===== src/rtl/multicycle_control_unit.sv =====
// ----------------------------------------------------------------------------
// multicycle_control_unit
//
// Moore FSM that sequences the 8-bit multicycle datapath through fetch,
// decode, execute, memory and writeback. It decodes the opcode in the
// instruction register and the {N,Z,C,V} flags, then drives every write
// strobe and mux select in the datapath. It also exports the current state
// code and a count of retired instructions.
//
// Instruction format: ir[15:12]=op, ir[11:10]=rd, ir[9:8]=rs, ir[7:0]=imm8.
//
// Optional feature: define MC_CTRL_MEM_WAIT_EN to add a memory handshake.
// This adds the input mem_ready and the output mem_req. FETCH, MEM_RD and
// MEM_WR then hold their state until mem_ready=1. When the macro is not
// defined, memory completes in one cycle.
//
// Ports
//   clock        in   1      system clock, rising edge
//   reset        in   1      synchronous, active-low
//   ir           in   16     instruction register contents
//   flags        in   4      {N,Z,C,V}
//   mem_ready    in   1      memory ready (MC_CTRL_MEM_WAIT_EN only)
//   mem_req      out  1      memory request (MC_CTRL_MEM_WAIT_EN only)
//   state        out  4      current FSM state code
//   pc_write     out  1      PC load strobe
//   pc_src       out  1      0 = PC+1, 1 = imm8
//   ir_write     out  1      IR load strobe
//   addr_sel     out  1      memory address: 0 = PC, 1 = imm8
//   mem_write    out  1      data memory write strobe
//   reg_write    out  1      register file write strobe
//   reg_wr_sel   out  2      0 = ALU, 1 = imm8, 2 = memory data
//   alu_ctrl     out  3      0 ADD, 1 SUB, 2 AND, 3 ORR, 4 XOR
//   flags_write  out  1      flag register load strobe
//   halted       out  1      high in HALT
//   instr_count  out  CNT_W  retired-instruction count (wraps)
// ----------------------------------------------------------------------------
module multicycle_control_unit #(
    parameter int         CNT_W     = 16,
    parameter logic [3:0] HALT_CODE = 4'hF
) (
    input  logic             clock,
    input  logic             reset,
    input  logic [15:0]      ir,
    input  logic [3:0]       flags,
`ifdef MC_CTRL_MEM_WAIT_EN
    input  logic             mem_ready,
    output logic             mem_req,
`endif
    output logic [3:0]       state,
    output logic             pc_write,
    output logic             pc_src,
    output logic             ir_write,
    output logic             addr_sel,
    output logic             mem_write,
    output logic             reg_write,
    output logic [1:0]       reg_wr_sel,
    output logic [2:0]       alu_ctrl,
    output logic             flags_write,
    output logic             halted,
    output logic [CNT_W-1:0] instr_count
);

    localparam logic [3:0] S_FETCH  = 4'h0;
    localparam logic [3:0] S_DECODE = 4'h1;
    localparam logic [3:0] S_ALU    = 4'h2;
    localparam logic [3:0] S_ALU_WB = 4'h3;
    localparam logic [3:0] S_LDI    = 4'h4;
    localparam logic [3:0] S_MEM_RD = 4'h5;
    localparam logic [3:0] S_MEM_WB = 4'h6;
    localparam logic [3:0] S_MEM_WR = 4'h7;
    localparam logic [3:0] S_BRANCH = 4'h8;
    localparam logic [3:0] S_HALT   = 4'h9;

    localparam logic [2:0] ALU_ADD = 3'd0;
    localparam logic [2:0] ALU_SUB = 3'd1;
    localparam logic [2:0] ALU_AND = 3'd2;
    localparam logic [2:0] ALU_ORR = 3'd3;
    localparam logic [2:0] ALU_XOR = 3'd4;

    localparam logic [1:0] WR_ALU = 2'd0;
    localparam logic [1:0] WR_IMM = 2'd1;
    localparam logic [1:0] WR_MEM = 2'd2;

    logic [3:0]       state_q;
    logic [3:0]       state_d;
    logic [CNT_W-1:0] count_q;
    logic             count_en;
    logic [3:0]       op;
    logic             flag_n;
    logic             flag_z;
    logic             flag_c;

    // The register fields and the V flag are used by the datapath, not by this FSM.
    logic             sig_unused;

    assign op         = ir[15:12];
    assign flag_n     = flags[3];
    assign flag_z     = flags[2];
    assign flag_c     = flags[1];
    assign sig_unused = ^{ir[11:0], flags[0]};

    // Next state after DECODE. The HALT opcode is checked first so that a
    // non-default HALT_CODE takes priority over the fixed opcode map.
    function automatic logic [3:0] decode_next(input logic [3:0] opc);
        logic [3:0] nxt;
        if (opc == HALT_CODE) begin
            nxt = S_HALT;
        end else begin
            case (opc)
                4'h1:                      nxt = S_LDI;
                4'h2, 4'h3, 4'h4,
                4'h5, 4'h6, 4'h7:          nxt = S_ALU;
                4'h8:                      nxt = S_MEM_RD;
                4'h9:                      nxt = S_MEM_WR;
                4'hA, 4'hB, 4'hC,
                4'hD, 4'hE:                nxt = S_BRANCH;
                default:                   nxt = S_FETCH;
            endcase
        end
        return nxt;
    endfunction

    // ALU operation selected by the opcode. CMP (7) reuses SUB.
    function automatic logic [2:0] alu_op(input logic [3:0] opc);
        logic [2:0] ctl;
        case (opc)
            4'h3, 4'h7: ctl = ALU_SUB;
            4'h4:       ctl = ALU_AND;
            4'h5:       ctl = ALU_ORR;
            4'h6:       ctl = ALU_XOR;
            default:    ctl = ALU_ADD;
        endcase
        return ctl;
    endfunction

    // Decides whether a branch is taken, using the flags present in the BRANCH cycle.
    function automatic logic branch_taken(input logic [3:0] opc, input logic n,
                                          input logic z, input logic c);
        logic tk;
        case (opc)
            4'hA:    tk = 1'b1;
            4'hB:    tk = z;
            4'hC:    tk = ~z;
            4'hD:    tk = c;
            4'hE:    tk = n;
            default: tk = 1'b0;
        endcase
        return tk;
    endfunction

    always_comb begin
        state_d     = state_q;
        pc_write    = 1'b0;
        pc_src      = 1'b0;
        ir_write    = 1'b0;
        addr_sel    = 1'b0;
        mem_write   = 1'b0;
        reg_write   = 1'b0;
        reg_wr_sel  = WR_ALU;
        alu_ctrl    = ALU_ADD;
        flags_write = 1'b0;
        halted      = 1'b0;
`ifdef MC_CTRL_MEM_WAIT_EN
        mem_req     = 1'b0;
`endif

        case (state_q)
            S_FETCH: begin
                addr_sel = 1'b0;
`ifdef MC_CTRL_MEM_WAIT_EN
                mem_req = 1'b1;
                if (mem_ready) begin
                    ir_write = 1'b1;
                    pc_write = 1'b1;
                    state_d  = S_DECODE;
                end
`else
                ir_write = 1'b1;
                pc_write = 1'b1;
                state_d  = S_DECODE;
`endif
            end
            S_DECODE: begin
                state_d = decode_next(op);
            end
            S_ALU: begin
                alu_ctrl    = alu_op(op);
                flags_write = 1'b1;
                state_d     = (op == 4'h7) ? S_FETCH : S_ALU_WB;
            end
            S_ALU_WB: begin
                // Keep the ALU operation stable while its result is written back.
                alu_ctrl   = alu_op(op);
                reg_write  = 1'b1;
                reg_wr_sel = WR_ALU;
                state_d    = S_FETCH;
            end
            S_LDI: begin
                reg_write  = 1'b1;
                reg_wr_sel = WR_IMM;
                state_d    = S_FETCH;
            end
            S_MEM_RD: begin
                addr_sel = 1'b1;
`ifdef MC_CTRL_MEM_WAIT_EN
                mem_req = 1'b1;
                if (mem_ready) state_d = S_MEM_WB;
`else
                state_d = S_MEM_WB;
`endif
            end
            S_MEM_WB: begin
                addr_sel   = 1'b1;
                reg_write  = 1'b1;
                reg_wr_sel = WR_MEM;
                state_d    = S_FETCH;
            end
            S_MEM_WR: begin
                addr_sel  = 1'b1;
                mem_write = 1'b1;
`ifdef MC_CTRL_MEM_WAIT_EN
                mem_req = 1'b1;
                if (mem_ready) state_d = S_FETCH;
`else
                state_d = S_FETCH;
`endif
            end
            S_BRANCH: begin
                pc_src   = 1'b1;
                pc_write = branch_taken(op, flag_n, flag_z, flag_c);
                state_d  = S_FETCH;
            end
            S_HALT: begin
                halted  = 1'b1;
                state_d = S_HALT;
            end
            default: begin
                state_d = S_FETCH;
            end
        endcase

        // While reset is asserted, force all outputs low so that an
        // instruction cut off by reset cannot make a partial write.
        if (!reset) begin
            pc_write    = 1'b0;
            pc_src      = 1'b0;
            ir_write    = 1'b0;
            addr_sel    = 1'b0;
            mem_write   = 1'b0;
            reg_write   = 1'b0;
            reg_wr_sel  = WR_ALU;
            alu_ctrl    = ALU_ADD;
            flags_write = 1'b0;
            halted      = 1'b0;
`ifdef MC_CTRL_MEM_WAIT_EN
            mem_req     = 1'b0;
`endif
        end
    end

    // An instruction retires when its last cycle hands control back to FETCH.
    // A DECODE->FETCH transition for NOP counts. HALT never reaches FETCH, so
    // a halted instruction is never counted.
    assign count_en = (state_q != S_FETCH) && (state_q != S_HALT) && (state_d == S_FETCH);

    always_ff @(posedge clock) begin
        if (!reset) begin
            state_q <= S_FETCH;
            count_q <= '0;
        end else begin
            state_q <= state_d;
            if (count_en) count_q <= count_q + CNT_W'(1);
        end
    end

    assign state       = state_q;
    assign instr_count = count_q;

endmodule


===== config.mk =====
export PLATFORM = ihp-sg13g2
export DESIGN_NAME = multicycle_control_unit
export DESIGN_NICKNAME = d
export VERILOG_FILES = /design/src/rtl/multicycle_control_unit.sv
export SDC_FILE = /design/constraint.sdc
export NUM_CORES = 1
export LEC_CHECK = 0
export BUFFER_PORTS_ARGS = -buffer_cell sg13g2_buf_2
export CORE_AREA = 22 22 107 110
export CTS_CLUSTER_DIAMETER = 80
export DETAILED_ROUTE_END_ITERATION = 7
export DIE_AREA = 0 0 129 132
export GPL_ROUTABILITY_DRIVEN = 1
export GPL_TIMING_DRIVEN = 1
export PLACE_DENSITY_LB_ADDON = 0.12
export SYNTH_ARGS = -nofsm -noshare
export SYNTH_HDL_FRONTEND = slang
export SYNTH_SLANG_ARGS = --single-unit

===== constraint.sdc =====
create_clock -name clock -period 1.3 [get_ports clock]
set_clock_uncertainty 0.2 [all_clocks]
set_input_delay 0.13 -clock clock [delete_from_list [all_inputs] [get_ports clock]]
set_output_delay 0.13 -clock clock [all_outputs]
set_load 0.01 [all_outputs]

[After elaboration in Yosys (flattened, before gate mapping)]
Memory sizes are Yosys's and may differ from the RTL's.
Index checks and enable logic that the tools add are counted.
Storage, ports and cells
  register bits: 20
  bits in read-only memories: 64
  bits of input ports: 22
  output and inout bits: 33
  word-level logic and storage cells: 60
  memories: 1
Operators by class
  add/sub/neg operators: 1
  equality and inequality tests: 21
  muxes and demuxes: 25
  bitwise logic cells: 1
  reductions and logical operators: 9
Memories
  (no name shown): depth 16, width 4, read ports 1, clocked after memory_dff 0, write ports 0, line 109  | case (opc)
Operators by type and width (number)
  4-bit by 3-bit == test with 1-bit output, second input constant: 8
  4-bit == test, second input constant: 8
  4-bit one-hot mux with 5 select lines: 1
  16-bit by 1-bit adder with 16-bit output, second input constant: 1
  1-bit two-way mux: 15
  4-bit by 2-bit == test with 1-bit output, second input constant: 3
  3-bit one-hot mux with 4 select lines: 1
  4-bit zero test: 2
  3-bit two-way mux: 2
  3-bit OR reduction: 2
  1-bit one-hot mux with 5 select lines: 1
  4-bit by 1-bit == test with 1-bit output, second input constant: 1
  2-bit two-way mux: 2
  4-bit two-way mux: 1
  4-bit inequality test, second input constant: 1
  2-bit one-hot mux with 2 select lines: 1
  4-bit nonzero test: 1
  2-bit OR reduction: 2
  1-bit logical AND: 2
  1-bit one-hot mux with 2 select lines: 1
  1-bit inverter: 1

[Logic depth before layout (Yosys ltp)]
  depth in word-level cells: 5
  depth in mapped cells: 8
  depth with buffers taken out: 6

[Least setup slack after synthesis]
No wires, ideal clock.
  kind: register to register
  from: reg state_q[0], in the netlist state[0]
  to: reg count_q[4], in the netlist instr_count[4]
  library setup time: 0.122 ns
  arrival time: 1.145 ns
  path slack: -0.167 ns
  cell stages (with the launch flop): 9
  path buffers: 2
  clock period less this slack: 1.467 ns
  cell sequence: dfrbpq_1 buf_4 inv_1 nor3_1 a221oi_1 nand2b_2 buf_8 nor2b_1 mux2_1
On the way
  cells in the longest elaborated chain, start to end: 4
RTL lines
  from (decl): line 84  | logic [3:0] state_q;
  from (signal assigned): line 271  | state_q <= state_d;
  4-bit == test, or another cell as far along: line 167  | case (state_q)
  4-bit one-hot mux with 5 select lines: line 167
  4-bit zero test: line 264  | assign count_en = (state_q != S_FETCH) && (state_q != S_HALT) && (state_d == S_FETCH);
  1-bit logical AND (*): line 264
  to (signal assigned): line 272  | if (count_en) count_q <= count_q + CNT_W'(1);
  to (decl): line 86  | logic [CNT_W-1:0] count_q;
Mark *: on every way between the ends. The rest lies on a longest branch, timed or not.
A chain may end at the register's enable or synchronous reset.

[Final worst setup path]
  from: reg state_q[3], in the netlist state[3]
  to: reg count_q[14], in the netlist instr_count[14]
Same word-level chain as after synthesis.

==> reports/qor.txt <==
Critical Path Fanout Max = 5
Synthesis Warnings = 1
Final core occ = 0.502
Clock-pin slew on the worst setup and hold paths = 0.04 ns
Initial antenna violation count = 0
First-pass GRT wire length = 9140 microns
Hpwl dp = 4540 microns
Vias in the first global route = 1541
Tap Count = 0
Main combinational cell family by area after synthesis = simple AND/OR/NAND/NOR gates
Worst Max-Slew Pin Slew = 0.200 ns
Total gr overflow = 0
Ant. Diodes = 0
Area leader, netlist = dfrbpq_1
Reg area = 994 sq um
Seq/Total Area, Yosys = 0.399
LEAKAGE = 243 nW
Post-synthesis xor/xnor area fraction = 0.0236
Pin count of the biggest net entering global routing = 9
Crit path required time = 1.17 ns
Routed WL = 5700 microns
DRT antenna net count = 0
Vias = 1447
Fin nets = 313
Synth-to-Final Area Change = 50.0%
Die area = 17000 sq um
Max-capacitance violation count = 0
FP Rows = 23
Initial core utilization = 0.334
Share of cells above drive strength 1 = 0.339
Die Y = 132 microns
Number of synthesized register bits = 20
Starting DRT DRC Count = 83
Placed Area = 3330 sq um
Placer's final routability congestion estimate = 0.481
Post-synthesis simple-gate area fraction = 0.338
Total power = 1.55 mW
Peak supply drop = 5.99 mV
Max-fanout violation count = 0
Total CTS buffers = 5
CTS tree = done
Root Buffer = buf_4
Worst hold slack = 0.00134 ns
Post-synthesis compound-gate area fraction = 0.128
Residual DRC = 0
Worst Hold Depth = 3
Hold Buf Count CTS = 0
Max-slew headroom = 0.920
Metal4 WL = 9 microns
Data arrival, critical path = 1.33 ns
Commonest non-fill, non-tap cells in the layout = buf_1 (52), buf_2 (50), tiehi (20)
Tightest Hold Check Type = primary input to register
Final Cycle Share = 1.12
Netlist cell types = 36
Cells on worst reg2reg path = 7
Max Fclk = 688 MHz
Metal2 Wirelength = 3350 microns
Fin crit period = 1.45 ns
RSZ-0062 raised after global routing = true
Final hold vios = 0
Filler Cells Inserted = 462
WL/cell = 19.5 microns
Core area = 7340 sq um
Via density = 4.96
Clock Path Buffers = 2
CP endpoint kind = register
Most common cell after layout, fill and taps aside = buf_1
Worst-Skew Late Latency = 0.18 ns
Placed Cells = 278
Final Setup Violations = 19
Kind of critical path = register to register
Yosys top cell area share = 0.399
Final instance area = 3690 sq um
Top_reg_cell synth = dfrbpq_1
Die W = 129 microns
Max-slew violations = 0
Mean Syn Cell Area = 14.7 sq um
Multi-input combinational cell area = 1420 sq um
1st-pass router iterations = 4
Setup slack after layout = -0.154 ns
Failing checks = setup timing
CP startpoint kind = register
Non-Filler Instances = 292
Synth area leaders = dfrbpq_1 (40%), a21oi_1 (5.2%), nor3_1 (4.8%)
Clock tree sinks = 20
I/O Buffers = 41
H-tree Lvls = 2
Routed wl Metal3 = 2340 microns
Multiplexer share of the synthesized area = 0.0369
IO Count = 55
Post-Syn Area = 2460 sq um
Outcome = complete, but fails checks
Flop-to-flop setup slack = -0.15 ns
Synthesized netlist cell count = 167
Pwr Density = 422 nW/um^2
All-Layer GR Usage = 0.0470
## flip-flops by register name, summed over array words and instances, names as in the netlist
| signal | cells |
|---|---|
| instr_count | 16 |
| state | 4 |
## cell families (layout without fill, tap and decap cells)
logic type      after synthesis  after routing
compound gates               32             32
xor+xnor                      4              4
buf+inv                      18            124
flops                        20             20
mux                           5              5
other cells                   1             20
simple gates                 87             87
## cells in the mapped netlist, types with 4 or more instances
| cell type | instances |
|---|---|
| mux2_1 | 5 |
| nand2_1 | 11 |
| or3_2 | 4 |
| inv_1 | 10 |
| o21ai_1 | 12 |
| nor2_1 | 14 |
| nand3_1 | 10 |
| and2_1 | 6 |
| dfrbpq_1 | 20 |
| or2_1 | 4 |
| a21oi_1 | 14 |
| nor3_1 | 13 |
| nor2b_1 | 4 |
## critical path: stages, from the launching register on
cell	delay [ns]
dfrbpq_2	0.21
or3_1	0.16
a221oi_1	0.22
nand2b_2	0.13
buf_8	0.11
buf_1	0.07
nor3_2	0.07
mux2_1	0.17
## routing by layer
metal	GRT usage	up-vias	share of wire
Metal5	0	-	0
Metal4	0	0	0.0016
Metal3	0.0712	4	0.41
Metal2	0.122	610	0.59
Metal1	-	833	-
## stage by stage
step | setup TNS, ns | setup WS [ns]
2_1_floorplan | -0.816 | -0.0955
3_3_place_gp | -2.87 | -0.244
3_5_place_dp | -3.08 | -0.290
4_1_cts | -1.52 | -0.129
5_1_grt | -3.21 | -0.199
6_report | -1.85 | -0.154
## area by class of cell
type                       instances  area share
timing repair buffer             105       0.264
multi-input combinational        128       0.384
tie                               20      0.0394
clock buffer                       8      0.0256
inverter                          11      0.0172
sequential                        20       0.270
## power breakdown
group | switching (mW) | internal [mW]
Combinational | 0.170 | 0.201
Clock | 0.138 | 0.167
Sequential | 0.0127 | 0.865
## timing repair
item | CTS | global route
pin swaps | 15 | 6
endpoints found under the setup margin | 25 | 25
setup buffers | 7 | 2
gates resized for setup | 25 | 5
## path summary, 6_finish.rpt
kind,from,to
worst max-delay path,state[3]$_SDFF_PN0_,instr_count[14]$_SDFFE_PN0P_
worst min-delay path,reset,instr_count[5]$_SDFFE_PN0P_
worst max register to register,state[3]$_SDFF_PN0_,instr_count[14]$_SDFFE_PN0P_
worst min register to register,state[2]$_SDFF_PN0_,state[3]$_SDFF_PN0_
Note: power is estimated with default switching activity, not from simulation.
